### src/rtl/alu_md_pkg.sv
// Shared opcodes, FSM state type and opcode classification for alu_md.
package alu_md_pkg;

    localparam logic [4:0] OP_ADD   = 5'h00;
    localparam logic [4:0] OP_SUB   = 5'h01;
    localparam logic [4:0] OP_OR    = 5'h02;
    localparam logic [4:0] OP_SLT   = 5'h03;
    localparam logic [4:0] OP_SLL   = 5'h04;
    localparam logic [4:0] OP_SRL   = 5'h05;
    localparam logic [4:0] OP_SRA   = 5'h06;
    localparam logic [4:0] OP_SLLV  = 5'h07;
    localparam logic [4:0] OP_SRLV  = 5'h08;
    localparam logic [4:0] OP_SRAV  = 5'h09;
    localparam logic [4:0] OP_AND   = 5'h0A;
    localparam logic [4:0] OP_XOR   = 5'h0B;
    localparam logic [4:0] OP_NOR   = 5'h0C;
    localparam logic [4:0] OP_PASSA = 5'h0D;
    localparam logic [4:0] OP_SLTU  = 5'h0E;
    localparam logic [4:0] OP_MULT  = 5'h10;
    localparam logic [4:0] OP_MULTU = 5'h11;
    localparam logic [4:0] OP_DIV   = 5'h12;
    localparam logic [4:0] OP_DIVU  = 5'h13;
    localparam logic [4:0] OP_MFHI  = 5'h14;
    localparam logic [4:0] OP_MFLO  = 5'h15;
    localparam logic [4:0] OP_MTHI  = 5'h16;
    localparam logic [4:0] OP_MTLO  = 5'h17;

    typedef enum logic [1:0] {
        ST_IDLE,
        ST_MUL,
        ST_DIV,
        ST_DONE
    } md_state_t;

    // Multi-cycle ops occupy 0x10..0x13; bit1 selects divide, bit0 selects unsigned.
    function automatic logic is_md_op(input logic [4:0] op);
        return (op >= OP_MULT) && (op <= OP_DIVU);
    endfunction

endpackage

### src/rtl/alu_md_iter.sv
// Iterative unsigned datapath: radix-2 shift-add multiply or restoring divide, 1 bit/cycle.
module md_iter #(
    parameter int WIDTH = 32
) (
    input  logic             clk,
    input  logic             rst,
    input  logic             start,
    input  logic             mode,      // 0 = multiply, 1 = divide
    input  logic [WIDTH-1:0] op_a,
    input  logic [WIDTH-1:0] op_b,
    output logic             done,
    output logic [WIDTH-1:0] res_hi,    // product high / remainder
    output logic [WIDTH-1:0] res_lo     // product low / quotient
);
    localparam int CW = $clog2(WIDTH);

    logic [WIDTH-1:0] acc, quo, dvs;
    logic [CW-1:0]    cnt;
    logic             busy, mode_r, last, zdiv;
    logic [WIDTH:0]   sum, shifted, diff;

    assign last   = (cnt == CW'(WIDTH - 1));
    assign zdiv   = mode_r & (dvs == '0);
    assign done   = busy & (last | zdiv);
    assign res_hi = acc;
    assign res_lo = quo;

    // Partial sum for multiply and trial subtraction for divide.
    always_comb begin
        sum     = {1'b0, acc} + {1'b0, dvs};
        shifted = {acc, quo[WIDTH-1]};
        diff    = shifted - {1'b0, dvs};
    end

    // Iteration registers; a zero divisor leaves quo holding the dividend untouched.
    always_ff @(posedge clk or posedge rst) begin
        if (rst) begin
            acc    <= '0;
            quo    <= '0;
            dvs    <= '0;
            cnt    <= '0;
            busy   <= 1'b0;
            mode_r <= 1'b0;
        end else if (start) begin
            acc    <= '0;
            quo    <= op_a;
            dvs    <= op_b;
            cnt    <= '0;
            busy   <= 1'b1;
            mode_r <= mode;
        end else if (busy) begin
            if (zdiv) begin
                busy <= 1'b0;
            end else begin
                if (!mode_r) begin
                    if (quo[0]) {acc, quo} <= {sum, quo[WIDTH-1:1]};
                    else        {acc, quo} <= {1'b0, acc, quo[WIDTH-1:1]};
                end else if (!diff[WIDTH]) begin
                    acc <= diff[WIDTH-1:0];
                    quo <= {quo[WIDTH-2:0], 1'b1};
                end else begin
                    acc <= shifted[WIDTH-1:0];
                    quo <= {quo[WIDTH-2:0], 1'b0};
                end
                cnt <= cnt + 1'b1;
                if (last) busy <= 1'b0;
            end
        end
    end

endmodule

### src/rtl/alu_md.sv
// EX-stage ALU with single-cycle ops plus iterative multiply/divide and HI/LO registers.
module alu_md
    import alu_md_pkg::*;
#(
    parameter int WIDTH   = 32,
    parameter int SHAMT_W = $clog2(WIDTH)
) (
    input  logic               clk,
    input  logic               rst,
    input  logic               in_valid,
    output logic               in_ready,
    input  logic [4:0]         aluop,
    input  logic [WIDTH-1:0]   a,
    input  logic [WIDTH-1:0]   b,
    input  logic [SHAMT_W-1:0] s,
    output logic               out_valid,
    output logic [WIDTH-1:0]   aluout,
    output logic [WIDTH-1:0]   hi,
    output logic [WIDTH-1:0]   lo,
    output logic               dbz
);
    md_state_t state, state_next;

    logic               accept, md_start, md_mode, md_done;
    logic               a_neg, b_neg;
    logic [WIDTH-1:0]   mag_a, mag_b, md_hi, md_lo, q_fix, r_fix, alu_res;
    logic [2*WIDTH-1:0] prod, prod_fix;
    logic               sgn_q, sgn_r, zdiv, op_mul;
    logic               sc_vld;
    logic [4:0]         sc_op;
    logic [WIDTH-1:0]   sc_a, sc_b;
    logic [SHAMT_W-1:0] sc_s;

    md_iter #(.WIDTH(WIDTH)) u_iter (
        .clk    (clk),
        .rst    (rst),
        .start  (md_start),
        .mode   (md_mode),
        .op_a   (mag_a),
        .op_b   (mag_b),
        .done   (md_done),
        .res_hi (md_hi),
        .res_lo (md_lo)
    );

    // FSM state register.
    always_ff @(posedge clk or posedge rst) begin
        if (rst) state <= ST_IDLE;
        else     state <= state_next;
    end

    // FSM next-state: IDLE -> MUL|DIV -> DONE -> IDLE.
    always_comb begin
        state_next = state;
        case (state)
            ST_IDLE: if (md_start) state_next = md_mode ? ST_DIV : ST_MUL;
            ST_MUL,
            ST_DIV:  if (md_done)  state_next = ST_DONE;
            ST_DONE: state_next = ST_IDLE;
            default: state_next = ST_IDLE;
        endcase
    end

    // FSM outputs and operand magnitude preparation for the iterative unit.
    always_comb begin
        in_ready = (state == ST_IDLE);
        accept   = in_valid & in_ready;
        md_start = accept & is_md_op(aluop);
        md_mode  = aluop[1];
        a_neg    = ~aluop[0] & a[WIDTH-1];
        b_neg    = ~aluop[0] & b[WIDTH-1];
        mag_a    = a_neg ? -a : a;
        mag_b    = b_neg ? -b : b;
    end

    // Sign fix-up of the unsigned iterative results.
    always_comb begin
        prod     = {md_hi, md_lo};
        prod_fix = sgn_q ? -prod : prod;
        q_fix    = sgn_q ? -md_lo : md_lo;
        r_fix    = sgn_r ? -md_hi : md_hi;
    end

    // Single-cycle ops are registered at accept and evaluated one edge later, giving the
    // one-cycle accept-to-result latency while in_ready stays high.
    always_ff @(posedge clk or posedge rst) begin
        if (rst) begin
            sc_vld <= 1'b0;
            sc_op  <= '0;
            sc_a   <= '0;
            sc_b   <= '0;
            sc_s   <= '0;
        end else begin
            sc_vld <= accept & ~is_md_op(aluop);
            if (accept & ~is_md_op(aluop)) begin
                sc_op <= aluop;
                sc_a  <= a;
                sc_b  <= b;
                sc_s  <= s;
            end
        end
    end

    // Single-cycle ALU result from the staged operands.
    always_comb begin
        alu_res = '0;
        case (sc_op)
            OP_ADD:   alu_res = sc_a + sc_b;
            OP_SUB:   alu_res = sc_a - sc_b;
            OP_OR:    alu_res = sc_a | sc_b;
            OP_SLT:   alu_res = {{(WIDTH-1){1'b0}}, $signed(sc_a) < $signed(sc_b)};
            OP_SLL:   alu_res = sc_b << sc_s;
            OP_SRL:   alu_res = sc_b >> sc_s;
            OP_SRA:   alu_res = $signed(sc_b) >>> sc_s;
            OP_SLLV:  alu_res = sc_b << sc_a[SHAMT_W-1:0];
            OP_SRLV:  alu_res = sc_b >> sc_a[SHAMT_W-1:0];
            OP_SRAV:  alu_res = $signed(sc_b) >>> sc_a[SHAMT_W-1:0];
            OP_AND:   alu_res = sc_a & sc_b;
            OP_XOR:   alu_res = sc_a ^ sc_b;
            OP_NOR:   alu_res = ~(sc_a | sc_b);
            OP_PASSA: alu_res = sc_a;
            OP_SLTU:  alu_res = {{(WIDTH-1){1'b0}}, sc_a < sc_b};
            OP_MFHI:  alu_res = hi;
            OP_MFLO:  alu_res = lo;
            default:  alu_res = '0;
        endcase
    end

    // Architectural results: aluout, HI/LO, completion pulse and divide-by-zero flag.
    always_ff @(posedge clk or posedge rst) begin
        if (rst) begin
            aluout    <= '0;
            hi        <= '0;
            lo        <= '0;
            out_valid <= 1'b0;
            dbz       <= 1'b0;
            sgn_q     <= 1'b0;
            sgn_r     <= 1'b0;
            zdiv      <= 1'b0;
            op_mul    <= 1'b0;
        end else begin
            out_valid <= 1'b0;
            if (accept) dbz <= 1'b0;
            if (md_start) begin
                sgn_q  <= a_neg ^ b_neg;
                sgn_r  <= a_neg;
                zdiv   <= md_mode & (b == '0);
                op_mul <= ~md_mode;
            end
            if (sc_vld) begin
                out_valid <= 1'b1;
                case (sc_op)
                    OP_MTHI: hi     <= sc_a;
                    OP_MTLO: lo     <= sc_a;
                    default: aluout <= alu_res;
                endcase
            end
            if (state == ST_DONE) begin
                out_valid <= 1'b1;
                if (op_mul) begin
                    {hi, lo} <= prod_fix;
                end else if (zdiv) begin
                    // quo still holds |a|, so re-signing it restores the original a.
                    hi  <= sgn_r ? -md_lo : md_lo;
                    lo  <= '1;
                    dbz <= 1'b1;
                end else begin
                    hi <= r_fix;
                    lo <= q_fix;
                end
            end
        end
    end

endmodule

### config.mk
export PLATFORM = asap7
export DESIGN_NAME = alu_md
export DESIGN_NICKNAME = d
export VERILOG_FILES = /design/src/rtl/alu_md_pkg.sv /design/src/rtl/alu_md_iter.sv /design/src/rtl/alu_md.sv
export SDC_FILE = /design/constraint.sdc
export NUM_CORES = 2
export LEC_CHECK = 0
export BUFFER_PORTS_ARGS = -buffer_cell BUFx4_ASAP7_75t_R
export CAP_MARGIN = 15
export CORE_ASPECT_RATIO = 0.8
export CORE_MARGIN = 0.75
export CORE_UTILIZATION = 55
export CORNER = BC
export DETAILED_ROUTE_END_ITERATION = 8
export PLACE_DENSITY = 0.86
export SLEW_MARGIN = 0
export SYNTH_ARGS = -nofsm -noshare
export SYNTH_HDL_FRONTEND = slang
export SYNTH_HIERARCHICAL = 1
export SYNTH_MINIMUM_KEEP_SIZE = 0
export SYNTH_SLANG_ARGS = --single-unit
export TNS_END_PERCENT = 50
### constraint.sdc
# times in ps, capacitances in fF
create_clock -name clk -period 431 [get_ports clk]
set_clock_uncertainty 15 [all_clocks]
set_input_delay 64.65 -clock clk [delete_from_list [all_inputs] [get_ports clk]]
set_output_delay 64.65 -clock clk [all_outputs]
set_load 1 [all_outputs]
==> results.sh <==
export IMPL_grt_max_degree=104
export IMPL_status="finished, violations left"
export IMPL_layout_setup_ws_ps=-0.01660
export IMPL_hp_class="in2reg"
export IMPL_clk_latency_ps=80
export IMPL_core_um2=1028
export IMPL_numClockSinks=282
export IMPL_wl_per_cell_um=3.629
export IMPL_cts_max_level=1
export IMPL_place_gp_congestion=0.7496
export IMPL_wl_um=19690
export IMPL_area_growth_pct=7.604
export IMPL_tritoncts="done"
export IMPL_fmaxAchievable_ghz=2.320
export IMPL_async_flop_share_pct=100.0
export IMPL_track_usage_pct=19.87
export IMPL_fill_cells=5025
export IMPL_diodes=0
export IMPL_placed_cell_area_um2=597.5
export IMPL_crit_path_max_fanout=3
export IMPL_end_kind="register"
export IMPL_yosysMostFrequentCell="AO21x1"
export IMPL_wl_m2_um=5052
export IMPL_yosys_warnings=33
export IMPL_finalCritPeriodShare_pct=100.0
export IMPL_synth_top_area_share_pct=18.83
export IMPL_first_pass_iters=5
export IMPL_numCtsBuffers=18
export IMPL_hold_viol=0
export IMPL_ctsLongestPathBuffers=3
export IMPL_synth_area_leaders="DFFASRHQNx1 19%, XNOR2x2 7.6%, AO21x1 7.0%"
export IMPL_setup_viol=1
export IMPL_grt_pass1_vias=43680
export IMPL_rows=106
export IMPL_path_class="reg2reg"
export IMPL_required_ps=483
export IMPL_io_buffers=175
export IMPL_synth_area_um2=567.8
export IMPL_final_area_um2=610.9
export IMPL_fp_dieH_um=30.24
export IMPL_drtIter0Drc=2224
export IMPL_netlist_top_cell_by_area="DFFASRHQNx1"
export IMPL_yosys_top_cells_count="455 x AO21x1, 403 x BUFx2, 387 x NAND2x1"
export IMPL_final_nets=5231
export IMPL_tightest_slew_ps=212.5
export IMPL_avgSynthCellArea_um2=0.1191
export IMPL_ioPinCount=176
export IMPL_grt_pass1_wl_um=27520
export IMPL_dp_hpwl_um=15480
export IMPL_crit_slowest_cell="DFFASRHQNx1"
export IMPL_leakage_nw=390.9
export IMPL_ys_seq_area_share_pct=18.83
export IMPL_period_needed_ps=431.0
export IMPL_dieArea_um2=1132
export IMPL_ys_ff_latch=282
export IMPL_top_layer_used="M7"
export IMPL_drt_vias_per_instance=9.879
export IMPL_holdPathStages=2
export IMPL_dr_wl_m4_um=5009
export IMPL_die_width_um=37.42
export IMPL_ys_flop_type="DFFASRHQNx1"
export IMPL_max_cap_viol_count=0
export IMPL_critPathLaunchType="register"
export IMPL_finalNonFillerCells=5425
export IMPL_cp_cell_sequence="XNOR2x2 > AND2x2 > AND3x1 > AO21x1 > AO21x1 > AO21x2 > AO221x1 > AND4x1 > OR2x2 > MAJx2 > FAx1 > AND3x1 > OR4x1 > OR4x1 > AO21x1 > OR5x1 > OA22x2"
export IMPL_start_util_pct=55.24
export IMPL_netlist_cell_type_count=53
export IMPL_cp_arrival_ps=483
export IMPL_violations="negative setup slack"
export IMPL_finalPower_mw=18.37
export IMPL_clk_pin_slew_ps=18
export IMPL_cts_root_buf="BUFx8"
export IMPL_route_detailed_drc=0
export IMPL_drive_gt1_share_pct=43.65
export IMPL_m3_wirelength_um=8340
export IMPL_ir_drop_uv=9436
export IMPL_relSlewSlack_pct=33.60
export IMPL_power_density_nw_per_um2=30070
export IMPL_slowest_delay_ps=50
export IMPL_grt_ovfl_total=0
export IMPL_dp_cells=5321
export IMPL_reg2reg_depth=17
export IMPL_via_count=53600
export IMPL_ant_nets=0
export IMPL_cp_common_cell="AO21x1"
export IMPL_drv_slew=0
export IMPL_synthCells=4767
==> worst max-delay path: cells and delay by family, from the launching register on <==
kind            cells  cell delay (ps)
simple gates        8              175
xor+xnor            1               25
compound gates      6              120
flops               1               50
fa+ha+maj           2               33
==> cell type report <==
type | count | area (um^2) | area share, %
tie | 282 | 12.33 | 2.019
multi-input combinational | 3726 | 413.9 | 67.74
clock inverter | 8 | 1.968 | 0.3222
sequential | 282 | 106.9 | 17.50
inverter | 327 | 14.65 | 2.398
timing repair buffer | 512 | 47.57 | 7.787
clock buffer | 22 | 5.890 | 0.9641
tap | 266 | 7.757 | 1.270
==> flip-flops by register name, indices dropped and copies added (netlist names) <==
signal,cells
aluout,32
dbz,1
hi,32
lo,32
op_mul,1
out_valid,1
sc_a,32
sc_b,32
sc_op,5
sc_s,5
sc_vld,1
sgn_q,1
sgn_r,1
state,2
u_iter/busy,1
u_iter/cnt,5
u_iter/dvs,32
u_iter/mode_r,1
u_iter/res_hi,32
u_iter/res_lo,32
zdiv,1
==> logic make-up after synthesis <==
| kind of cell | Yosys count | share of synthesized area (%) |
|---|---|---|
| AOI/OAI and AO/OA | 1755 | 35.60 |
| and+or+nand+nor | 1479 | 23.76 |
| buffers and inverters | 757 | 8.276 |
| xor gates and xnor gates | 401 | 11.36 |
| DFF | 282 | 18.83 |
| adders and majority gates | 91 | 2.167 |
| other | 2 | 0.01541 |
==> power breakdown <==
part	switching, mW	internal (mW)	leakage, nW
clock	0.431	0.409	6.85
sequential	0.763	1.74	33.6
combinational	7.59	7.44	350
total	8.78	9.59	391
==> metal layers <==
layer / global-route usage, % / vias to the layer above
M7: 0.1315 / -
M6: 0.6370 / 8
M5: 5.206 / 200
M4: 14.71 / 1125
M3: 35.45 / 7346
M2: 42.66 / 27320
M1: - / 17600
==> per-stage QoR <==
| stage | setup TNS, ps | worst slack [ps] | hold WS (ps) | util (%) |
|---|---|---|---|---|
| final | -0.01660 | -0.01660 | 1.942 | 59.45 |
| after floorplan | 0 | 5.562 | 21.90 | - |
| after global routing | -0.2188 | -0.2188 | 1.327 | 59.45 |
| after CTS | 0 | 0.1392 | 0.1850 | 59.34 |
| after global placement | -10.13 | -9.288 | 23.02 | 58.11 |
| after detailed placement | -17.33 | -10.48 | 23.31 | 58.14 |
==> cells in the final DEF, fill, tap and decap left out, drive strengths merged, types with 121 or more instances in the layout <==
master,count
NAND2,388
INV,331
AO21,455
OR2,123
BUF,534
AND3,149
OA211,278
OA21,381
AND2,295
XNOR2,280
DFFASRHQN,282
OR3,203
XOR2,121
TIEHI,282
==> timing repair <==
action	4_1_cts	5_1_grt
gates resized for setup	0	1
endpoints found under the hold margin	77	4
setup buffers	1	9
hold buffers	60	4
endpoints found under the setup margin	1	1
cloned	0	0
pin swaps	0	10
==> path summary, 6_finish.rpt <==
check / startpoint / endpoint / slack, ps
hold reg to reg: aluout[1] / aluout[1] / 24
max in group asynchronous: rst / lo[18] / 286
hold / removal: b[30] / sc_b[30] / 2
min in group asynchronous: rst / sc_s[2] / 10
setup / recovery: sc_a[5] / aluout[0] / -0.02
setup reg to reg: sc_a[5] / aluout[0] / -0.02
(Power assumes the default switching activity.)
